### config.mk
export PLATFORM = asap7
export DESIGN_NAME = fifo_reader
export DESIGN_NICKNAME = d
export VERILOG_FILES = /design/src/rtl/fifo_reader_pkg.sv /design/src/rtl/fifo_reader_wrap_counter.sv /design/src/rtl/fifo_reader.sv
export SDC_FILE = /design/constraint.sdc
export NUM_CORES = 1
export LEC_CHECK = 0
export ABC_CLOCK_PERIOD_IN_PS = 220
export BUFFER_PORTS_ARGS = -buffer_cell BUFx4_ASAP7_75t_R
export CAP_MARGIN = 20
export CORE_UTILIZATION = 43
export CORNER = WC
export DETAILED_ROUTE_END_ITERATION = 8
export PLACE_DENSITY_LB_ADDON = 0.2
export REMOVE_ABC_BUFFERS = 1
export SLEW_MARGIN = 30
export SYNTH_ARGS = -nofsm -noshare
export SYNTH_HDL_FRONTEND = slang
export SYNTH_SLANG_ARGS = --single-unit
### constraint.sdc
# times in ps, capacitances in fF
create_clock -name clk -period 220 [get_ports clk]
set_input_delay 44 -clock clk [delete_from_list [all_inputs] [get_ports clk]]
set_output_delay 44 -clock clk [all_outputs]
set_load 5 [all_outputs]
### src/rtl/fifo_reader_pkg.sv
// rtl/fifo_reader_pkg.sv - shared types and widths for the fifo_reader block
package fifo_reader_pkg;

   localparam int DATA_W = 8;
   localparam int CNT_W  = 16;

   typedef enum logic [1:0] {
      IDLE    = 2'd0,
      READ    = 2'd1,
      LATCH   = 2'd2,
      PRESENT = 2'd3
   } state_t;

endpackage

### src/rtl/fifo_reader_wrap_counter.sv
// rtl/fifo_reader_wrap_counter.sv - W-bit enable-increment counter, wraps to zero
// Asynchronous active-high clear.
module wrap_counter
   import fifo_reader_pkg::*;
#(
   parameter int W = CNT_W
) (
   input  logic         clk,
   input  logic         rst,
   input  logic         inc,
   output logic [W-1:0] count
);

   logic [W-1:0] count_q;
   logic [W-1:0] count_d;

   always_comb begin
      count_d = count_q;
      if (inc) begin
         count_d = count_q + 1'b1;
      end
   end

   always_ff @(posedge clk or posedge rst) begin
      if (rst) begin
         count_q <= '0;
      end else begin
         count_q <= count_d;
      end
   end

   assign count = count_q;

endmodule

### src/rtl/fifo_reader.sv
// rtl/fifo_reader.sv - pops one FIFO word at a time and presents it on a valid/ready stream
// Optional macro FIFO_READER_CNT_EN adds the byte_count handshake counter.
module fifo_reader
   import fifo_reader_pkg::*;
(
   input  logic              clk,
   input  logic              rst,
   input  logic              en,
   input  logic              fifo_empty,
   output logic              fifo_rd_en,
   input  logic [DATA_W-1:0] fifo_data,
   output logic              m_valid,
   output logic [DATA_W-1:0] m_data,
   input  logic              m_ready,
   output logic              busy
`ifdef FIFO_READER_CNT_EN
   ,
   output logic [CNT_W-1:0]  byte_count
`endif
);

   state_t            state_q, state_d;
   logic              rd_en_q, rd_en_d;
   logic              valid_q, valid_d;
   logic [DATA_W-1:0] data_q,  data_d;

   always_comb begin
      state_d = state_q;
      rd_en_d = 1'b0;
      valid_d = valid_q;
      data_d  = data_q;
      case (state_q)
         IDLE: begin
            if (en && !fifo_empty) begin
               state_d = READ;
               rd_en_d = 1'b1;
            end
         end
         // The FIFO samples the strobe at the end of READ; its word appears during LATCH.
         READ: begin
            state_d = LATCH;
         end
         LATCH: begin
            data_d  = fifo_data;
            valid_d = 1'b1;
            state_d = PRESENT;
         end
         PRESENT: begin
            if (m_ready) begin
               valid_d = 1'b0;
               state_d = IDLE;
            end
         end
         default: begin
            state_d = IDLE;
         end
      endcase
   end

   always_ff @(posedge clk or posedge rst) begin
      if (rst) begin
         state_q <= IDLE;
         rd_en_q <= 1'b0;
         valid_q <= 1'b0;
         data_q  <= '0;
      end else begin
         state_q <= state_d;
         rd_en_q <= rd_en_d;
         valid_q <= valid_d;
         data_q  <= data_d;
      end
   end

   assign fifo_rd_en = rd_en_q;
   assign m_valid    = valid_q;
   assign m_data     = data_q;
   assign busy       = (state_q != IDLE);

`ifdef FIFO_READER_CNT_EN
   logic handshake;
   assign handshake = valid_q && m_ready;

   wrap_counter #(.W(CNT_W)) u_cnt (
      .clk   (clk),
      .rst   (rst),
      .inc   (handshake),
      .count (byte_count)
   );
`endif

endmodule

==> flow_summary.json, run 1 <==
{
  "rr_worst_depth": 5,
  "grt_pass1_wl_um": 286,
  "p_switching_mw": 0.138,
  "gr-usage-all-layers": 0.0570,
  "die-area_um2": 39.7,
  "clk_pin_slew_ps": 36,
  "critPathBufInv": 1,
  "ys_seq_elements": 12,
  "vdd_drop_max_mv": 9.43,
  "io_pins": 24,
  "grt_max_degree": 13,
  "start_util": 0.460,
  "cts_buffers": 3,
  "dp_cells": 123,
  "clockBufferDepth": 2,
  "path_depth": 2,
  "critical_path.top_delay_family": "flip-flops",
  "r2r-end": "m_data[0]$_DFFE_PP0P_",
  "path_cells": "NAND2x1 -> BUFx6f",
  "violations": "negative setup slack",
  "synth-warning-count": 1,
  "synth_area_per_cell_um2": 0.147,
  "min_to": "fifo_rd_en$_DFF_PP0_",
  "fin_crit_sh": 1.27,
  "portBuffers": 23,
  "synthCells": 54,
  "pre_cts_ws_ps": -32.2,
  "worstMarginPinSlew_ps": 159,
  "seq_area_frac_synth": 0.572,
  "finClkSkew_ps": 4.49,
  "end_kind": "output port",
  "hold_path.class": "input port to flop",
  "area_growth_syn_to_layout_pct": 75.6,
  "core-area_um2": 17.3,
  "min_path_cells": 2,
  "cts_tree": "built",
  "p_clk_frac": 0.104,
  "required_ps": 176,
  "drive_above_1_share": 0.615,
  "synth_cell_types": 14,
  "setup_slack_ps": -59.7,
  "cp-start-kind": "flop",
  "slew-limit-headroom": 0.504,
  "firstDrtPassIters": 3,
  "rsz0062_at_grt": "yes",
  "netlist_area_um2": 7.95,
  "slew_viol_final": 0,
  "drt_iter0_drc": 13,
  "reg2reg_from": "state_q[0]$_DFFE_PP0P_",
  "finalPower_mw": 0.379,
  "slowest_stage": "DFFASRHQNx1",
  "p_per_area_nw_per_um2": 27100,
  "fin_cells": 139,
  "combPwrFrac": 0.632,
  "die_h_um": 6.30,
  "vias": 661,
  "crit_fanout": 2,
  "cap_violations": 0,
  "cts-root-buf": "BUFx2",
  "status": "finished with violations",
  "routed_wirelength_um": 180,
  "crit_path_max_incr_delay_ps": 101,
  "final_nets": 123,
  "finalSetupViolations": 23,
  "hold_slack_ps": 18.5,
  "grt_pass1_vias": 671,
  "cts_sinks": 12,
  "hpwl_um": 123,
  "max_clock_freq_mhz": 3580,
  "hold_violations": 0,
  "holdBufCountCts": 0,
  "worstSetupPathType": "flop to output port",
  "die_x_um": 6.30,
  "clk_latency_ps": 60,
  "gp_congestion": 0.479,
  "grt_overflow_total": 0,
  "min_period_ps": 280,
  "diodes": 0,
  "post_drt_wl_per_cell_um": 1.29,
  "viasPerCell": 4.76,
  "final.setup.tns_ps": -915,
  "seqPwrFrac": 0.264,
  "rows": 15,
  "arrival_ps": 236,
  "drc": 0,
  "postRouteAntennaNets": 0,
  "sw_frac_of_total": 0.364,
  "hp-start": "en",
  "power.leakage_nw": 153,
  "r2r_slack_ps": -54,
  "h-tree-depth": 1,
  "p_int_mw": 0.241
}
[cell families after synthesis]
| group | Yosys count | synth area share |
|---|---|---|
| buf+inv | 16 | 0.108 |
| simple gates | 15 | 0.182 |
| flops | 12 | 0.572 |
| compound gates | 10 | 0.132 |
| other cells | 1 | 0.00550 |
[state kept, by name, indices dropped and copies added (netlist names)]
| name | flops |
|---|---|
| fifo_rd_en | 1 |
| state_q | 2 |
| m_data | 8 |
| m_valid | 1 |
[worst max-delay path by stage]
stage                                   to  slack (ps)                    from
floorplan           state_q[1]$_DFFE_PP0P_         -72  state_q[1]$_DFFE_PP0P_
global placement     m_data[1]$_DFFE_PP0P_         -28  state_q[1]$_DFFE_PP0P_
detailed placement   m_data[3]$_DFFE_PP0P_         -32  state_q[1]$_DFFE_PP0P_
CTS                                   busy         -61  state_q[0]$_DFFE_PP0P_
global route                          busy         -69  state_q[1]$_DFFE_PP0P_
finish                                busy         -60  state_q[0]$_DFFE_PP0P_
[cells in the final DEF (no fill, tap or decap), drive strengths merged]
master / instances
OR3: 9
AND2: 2
AO21: 1
AND3: 1
OA22: 1
DFFASRHQN: 12
TIEHI: 12
AND4: 1
BUF: 45
OA21: 8
NAND2: 2
INV: 15
[synthesized netlist by cell type (all sizes together)]
cell type | n | share of area
OA22 | 1 | 0.018
DFFASRHQN | 12 | 0.57
AND4 | 1 | 0.013
AO21 | 1 | 0.011
OA21 | 8 | 0.10
AND3 | 1 | 0.011
OR3 | 9 | 0.099
AND2 | 2 | 0.037
BUF | 1 | 0.018
NAND2 | 2 | 0.022
INV | 15 | 0.090
TIEHI | 1 | 0.0055
[stage by stage]
stage                     instance area (um2)  utilization
after global placement                   12.0        0.694
final                                    14.0        0.808
after floorplan                          8.28            -
after CTS                                13.5        0.784
after global routing                     14.0        0.808
after detailed placement                 12.0        0.694
[metal layers]
layer / vias up / global-route usage / routed length [um]
M1: 265 / - / -
M2: 330 / 0.100 / 59
M3: 51 / 0.114 / 91
M4: 15 / 0.0227 / 15
M5: 0 / 0.0432 / 14
M6: 0 / 0 / 0
M7: - / 0 / 0
[cell type report]
type                    count  area (um2)
inverters                  15       0.846
tie cells                  12       0.525
multi-input cells          25        2.49
clock buffers               4       0.394
well taps                  30       0.875
flip-flops and latches     12        4.55
fillers                    78        3.32
repair buffers             41        4.27
[what timing repair did]
item / in CTS / in global routing
setup endpoints to repair: 23 / 23
gates cloned: 0 / 0
pin swaps: 1 / 1
gates resized for setup: 24 / 10
setup buffers: 9 / 3
[power groups by stage]
stage,registers [mW],logic [mW],clock network (mW)
after floorplan,0.105,0.116,0
after global placement,0.0987,0.184,0
after detailed placement,0.0992,0.186,0
after CTS,0.0961,0.228,0.0394
after global routing,0.101,0.249,0.0409
final,0.100,0.239,0.0393
No activity file was read; power rests on OpenSTA's default activity.
==> run 2, diff against run 1 <==
--- a/config.mk
+++ b/config.mk
@@ -11,8 +11,10 @@
 export CORE_UTILIZATION = 43
 export CORNER = WC
 export DETAILED_ROUTE_END_ITERATION = 8
-export PLACE_DENSITY_LB_ADDON = 0.2
+export PLACE_DENSITY_LB_ADDON = 0.25
+export RECOVER_POWER = 50
 export REMOVE_ABC_BUFFERS = 1
+export SKIP_CTS_REPAIR_TIMING = 1
 export SLEW_MARGIN = 30
 export SYNTH_ARGS = -nofsm -noshare
 export SYNTH_HDL_FRONTEND = slang
==> flow_summary.json, run 2 (synthesis gave the netlist of run 1 again) <==
{
  "status": "finished with violations",
  "violations": "negative setup slack",
  "crit_path_max_incr_delay_ps": 112,
  "die-area_um2": 39.7,
  "start_util": 0.460,
  "arrival_ps": 245,
  "cts-root-buf": "BUFx2",
  "clk_pin_slew_ps": 31,
  "cts_tree": "built",
  "cts_buffers": 3,
  "slew-limit-headroom": 0.521,
  "final_nets": 120,
  "largest_reg_flops": 8,
  "diodes": 0,
  "m4_wirelength_um": 13,
  "io_pins": 24,
  "grt_pass1_wl_um": 263,
  "h-tree-depth": 1,
  "max_clock_freq_mhz": 3460,
  "cp-start-kind": "flop",
  "critical_path.top_delay_family": "flip-flops",
  "hold_violations": 0,
  "slowest_stage": "DFFASRHQNx1",
  "clockBufferDepth": 2,
  "final_common_cell": "BUFx2",
  "hold_path.class": "input port to flop",
  "die_x_um": 6.30,
  "cap_violations": 0,
  "portBuffers": 23,
  "drc": 0,
  "routed_wirelength_um": 169,
  "power.leakage_nw": 145,
  "viasPerCell": 4.73,
  "layout_common_cells": "14 x BUFx2, 13 x BUFx6f, 12 x DFFASRHQNx1, 12 x TIEHIx1, 12 x BUFx4",
  "finalPower_mw": 0.356,
  "worstMarginPinSlew_ps": 153,
  "crit_fanout": 4,
  "vdd_drop_max_mv": 8.76,
  "cts_sinks": 12,
  "required_ps": 176,
  "area_growth_syn_to_layout_pct": 70.1,
  "path_cells": "NAND2x1 -> BUFx6f",
  "grt_max_degree": 13,
  "slew_viol_final": 0,
  "worstSetupPathType": "flop to output port",
  "rows": 15,
  "finClkSkew_ps": 5.24,
  "grt_overflow_total": 0,
  "setup_slack_ps": -69.4,
  "gr-usage-all-layers": 0.0528,
  "nFillCells": 93,
  "finalSetupViolations": 23,
  "fin_crit_sh": 1.32,
  "drt_iter0_drc": 17,
  "core-area_um2": 17.3,
  "rsz0062_at_grt": "yes",
  "p_per_area_nw_per_um2": 26300,
  "hpwl_um": 130,
  "gp_congestion": 0.464,
  "m3_length_um": 84,
  "vias": 639,
  "grt_pass1_vias": 596,
  "fin_cells": 135,
  "post_drt_wl_per_cell_um": 1.25,
  "clk_latency_ps": 60,
  "die_h_um": 6.30,
  "end_kind": "output port",
  "postRouteAntennaNets": 0,
  "firstDrtPassIters": 2,
  "wl_m2_um": 56,
  "drive_above_1_share": 0.543,
  "dp_cells": 123,
  "critPathBufInv": 1,
  "hold_slack_ps": 21.6,
  "min_period_ps": 289
}
-- run 2: power breakdown --
part | total, mW | internal [mW] | switching [mW]
Combinational | 0.231 | 0.126 | 0.105
Sequential | 0.0979 | 0.0874 | 0.0105
Clock | 0.0268 | 0.0109 | 0.0159
-- run 2: final timing paths --
check                                              end                   start  cells after the start  slack [ps]
worst max-delay path                              busy  state_q[1]$_DFFE_PP0P_                      2         -69
worst max register to register   m_data[6]$_DFFE_PP0P_  state_q[0]$_DFFE_PP0P_                      5         -52
worst min-delay path              fifo_rd_en$_DFF_PP0_                      en                      2          22
max in group asynchronous        m_data[4]$_DFFE_PP0P_                     rst                      2         155
worst min register to register   m_data[3]$_DFFE_PP0P_   m_data[3]$_DFFE_PP0P_                      2         110
min in group asynchronous       state_q[0]$_DFFE_PP0P_                     rst                      2          27
-- run 2: per-stage QoR --
step           setup TNS (ps)  area [um2]   util  worst slack, ps
2_1_floorplan            -622        8.28      -            -72.1
3_3_place_gp             -272        12.0  0.694            -28.0
3_5_place_dp             -313        12.0  0.694            -31.9
4_1_cts                  -865        12.2  0.706            -94.1
5_1_grt                 -1090        13.5  0.782            -77.7
6_report                 -934        13.5  0.782            -69.4
-- run 2: final cells by class --
| cell class | count | area (um2) | share of cell area |
|---|---|---|---|
| clock buffer | 3 | 0.219 | 0.0162 |
| inverter | 15 | 0.758 | 0.0561 |
| multi-input combinational | 25 | 2.49 | 0.184 |
| sequential | 12 | 4.55 | 0.337 |
| tap | 30 | 0.875 | 0.0647 |
| tie | 12 | 0.525 | 0.0388 |
| timing repair buffer | 38 | 4.10 | 0.303 |
-- run 2: worst register-to-register path: cells and delay by family, from the launching register on --
kind            cells  stage delay (ps)
buf+inv             3               82
compound gates      1               32
flops               1              102
simple gates        1               26
-- run 2: per-layer routing --
metal  vias up  GRT usage  part of all wire
M7           -          0                 0
M6           0          0                 0
M5           0     0.0411             0.083
M4          15     0.0237             0.077
M3          40      0.102              0.50
M2         326     0.0944              0.33
M1         258          -                 -
==> run 3, diff against run 2 <==
==> constraint.sdc (replaced) <==
# times in ps, capacitances in fF
create_clock -name clk -period 220 [get_ports clk]
set_input_delay 11 -clock clk [delete_from_list [all_inputs] [get_ports clk]]
set_output_delay 11 -clock clk [all_outputs]
set_load 5 [all_outputs]
==> flow_summary.json, run 3 (synthesis gave the netlist of run 1 again) <==
{
  "dpl_cell_area_um2": 11.9,
  "stdcell_area_um2": 14.2,
  "hold_path.class": "input port to flop",
  "crit_path_max_incr_delay_ps": 101,
  "cts_buffers": 3,
  "critical_path.top_delay_family": "flip-flops",
  "die-area_um2": 39.7,
  "layout_common_cells": "16 x BUFx2, 12 x DFFASRHQNx1, 12 x TIEHIx1, 12 x BUFx4, 12 x BUFx6f",
  "diodes": 0,
  "hold_violations": 0,
  "m4_wirelength_um": 12,
  "nFillCells": 88,
  "multiInputGateArea_um2": 2.70,
  "finalPower_mw": 0.381,
  "slew-limit-headroom": 0.521,
  "finalSetupViolations": 21,
  "drive_above_1_share": 0.595,
  "slew_viol_final": 0,
  "m3_length_um": 102,
  "routed_wirelength_um": 184,
  "cp-start-kind": "flop",
  "grt_overflow_total": 0,
  "hpwl_um": 127,
  "grt_pass1_vias": 630,
  "io_pins": 24,
  "slowest_stage": "DFFASRHQNx1",
  "clockBufferDepth": 2,
  "pre_cts_ws_ps": -17.3,
  "die_x_um": 6.30,
  "largest_reg_flops": 8,
  "power.leakage_nw": 158,
  "critPathBufInv": 3,
  "end_kind": "flop",
  "die_h_um": 6.30,
  "postRouteAntennaNets": 0,
  "p_per_area_nw_per_um2": 26800,
  "status": "finished with violations",
  "crit_fanout": 5,
  "setup_slack_ps": -51.8,
  "firstDrtPassIters": 2,
  "worstMarginPinSlew_ps": 153,
  "area_growth_syn_to_layout_pct": 79.3,
  "path_cells": "BUFx3 -> BUFx6f -> INVx4 -> AND2x4 -> OA21x2",
  "dp_cells": 121,
  "arrival_ps": 303,
  "fin_crit_sh": 1.24,
  "highest_layer": "M5",
  "drc": 0,
  "cts_tree": "built",
  "cts-root-buf": "BUFx2",
  "portBuffers": 23,
  "cts_sinks": 12,
  "final.setup.tns_ps": -559,
  "wl_m2_um": 56,
  "gr-usage-all-layers": 0.0521,
  "finClkSkew_ps": 5.75,
  "clk_pin_slew_ps": 36,
  "final_nets": 125,
  "required_ps": 251,
  "min_period_ps": 272,
  "grt_pass1_wl_um": 259,
  "core-area_um2": 17.3,
  "worstSetupPathType": "flop to flop",
  "post_drt_wl_per_cell_um": 1.30,
  "cap_violations": 0,
  "final_common_cell": "BUFx2",
  "viasPerCell": 4.86,
  "drt_iter0_drc": 1,
  "h-tree-depth": 1,
  "area.sequential_um2": 4.55,
  "grt_max_degree": 13,
  "vias": 685,
  "gp_congestion": 0.459,
  "rsz0062_at_grt": "yes",
  "max_clock_freq_mhz": 3680,
  "violations": "negative setup slack",
  "clk_latency_ps": 61,
  "rows": 15,
  "start_util": 0.460,
  "vdd_drop_max_mv": 9.41,
  "fin_cells": 141
}
run 3: cell count changes in the layout (fill, tap and decap cells not counted):
cell / previous run / this run
AND2x4: 2 / 3
BUFx2: 14 / 16
BUFx3: 2 / 4
BUFx4f: 0 / 1
BUFx6f: 13 / 12
BUFx8: 0 / 1
INVx1: 10 / 8
INVx2: 4 / 5
INVx4: 1 / 2
NAND2x1: 2 / 1
NAND2x2: 0 / 1
run 3: cell type report:
type	instances	area share
inverters	15	0.0573
well taps	30	0.0614
repair buffers	42	0.308
clock buffers	4	0.0276
tie cells	12	0.0368
flip-flops and latches	12	0.319
multi-input cells	26	0.189
run 3: power breakdown:
| group | internal (mW) | total, mW | switching, mW | leakage, nW |
|---|---|---|---|---|
| Combinational | 0.132 | 0.245 | 0.113 | 121 |
| Clock | 0.0228 | 0.0393 | 0.0165 | 6.13 |
| Sequential | 0.0873 | 0.0974 | 0.0100 | 31.0 |
| Total | 0.242 | 0.381 | 0.139 | 158 |
run 3: layer usage:
layer,track usage,vias up
M1,-,270
M2,0.0981,358
M3,0.0970,42
M4,0.0144,15
M5,0.0485,0
M6,0,0
M7,0,-
run 3: path summary, 6_finish.rpt:
path | from | to | slack [ps] | cells past startpoint
setup / recovery | state_q[1]$_DFFE_PP0P_ | m_data[7]$_DFFE_PP0P_ | -52 | 5
hold / removal | fifo_empty | fifo_rd_en$_DFF_PP0_ | 12 | 4
setup reg to reg | state_q[1]$_DFFE_PP0P_ | m_data[7]$_DFFE_PP0P_ | -52 | 5
hold reg to reg | m_data[7]$_DFFE_PP0P_ | m_data[7]$_DFFE_PP0P_ | 107 | 2
max in group asynchronous | rst | m_data[0]$_DFFE_PP0P_ | 161 | 3
min in group asynchronous | rst | m_valid$_DFFE_PP0P_ | 18 | 3
run 3: worst reg2reg max path, stage by stage (launching register included):
cell and delay, ps:
DFFASRHQNx1 101, BUFx3 39, BUFx6f 26, INVx4 12
AND2x4 31, OA21x2 32
run 3: per-stage QoR:
stage	util	hold slack [ps]
floorplan	-	14.7
global placement	0.689	57.1
detailed placement	0.689	57.2
CTS	0.711	-13.6
global route	0.824	9.71
finish	0.824	12.1
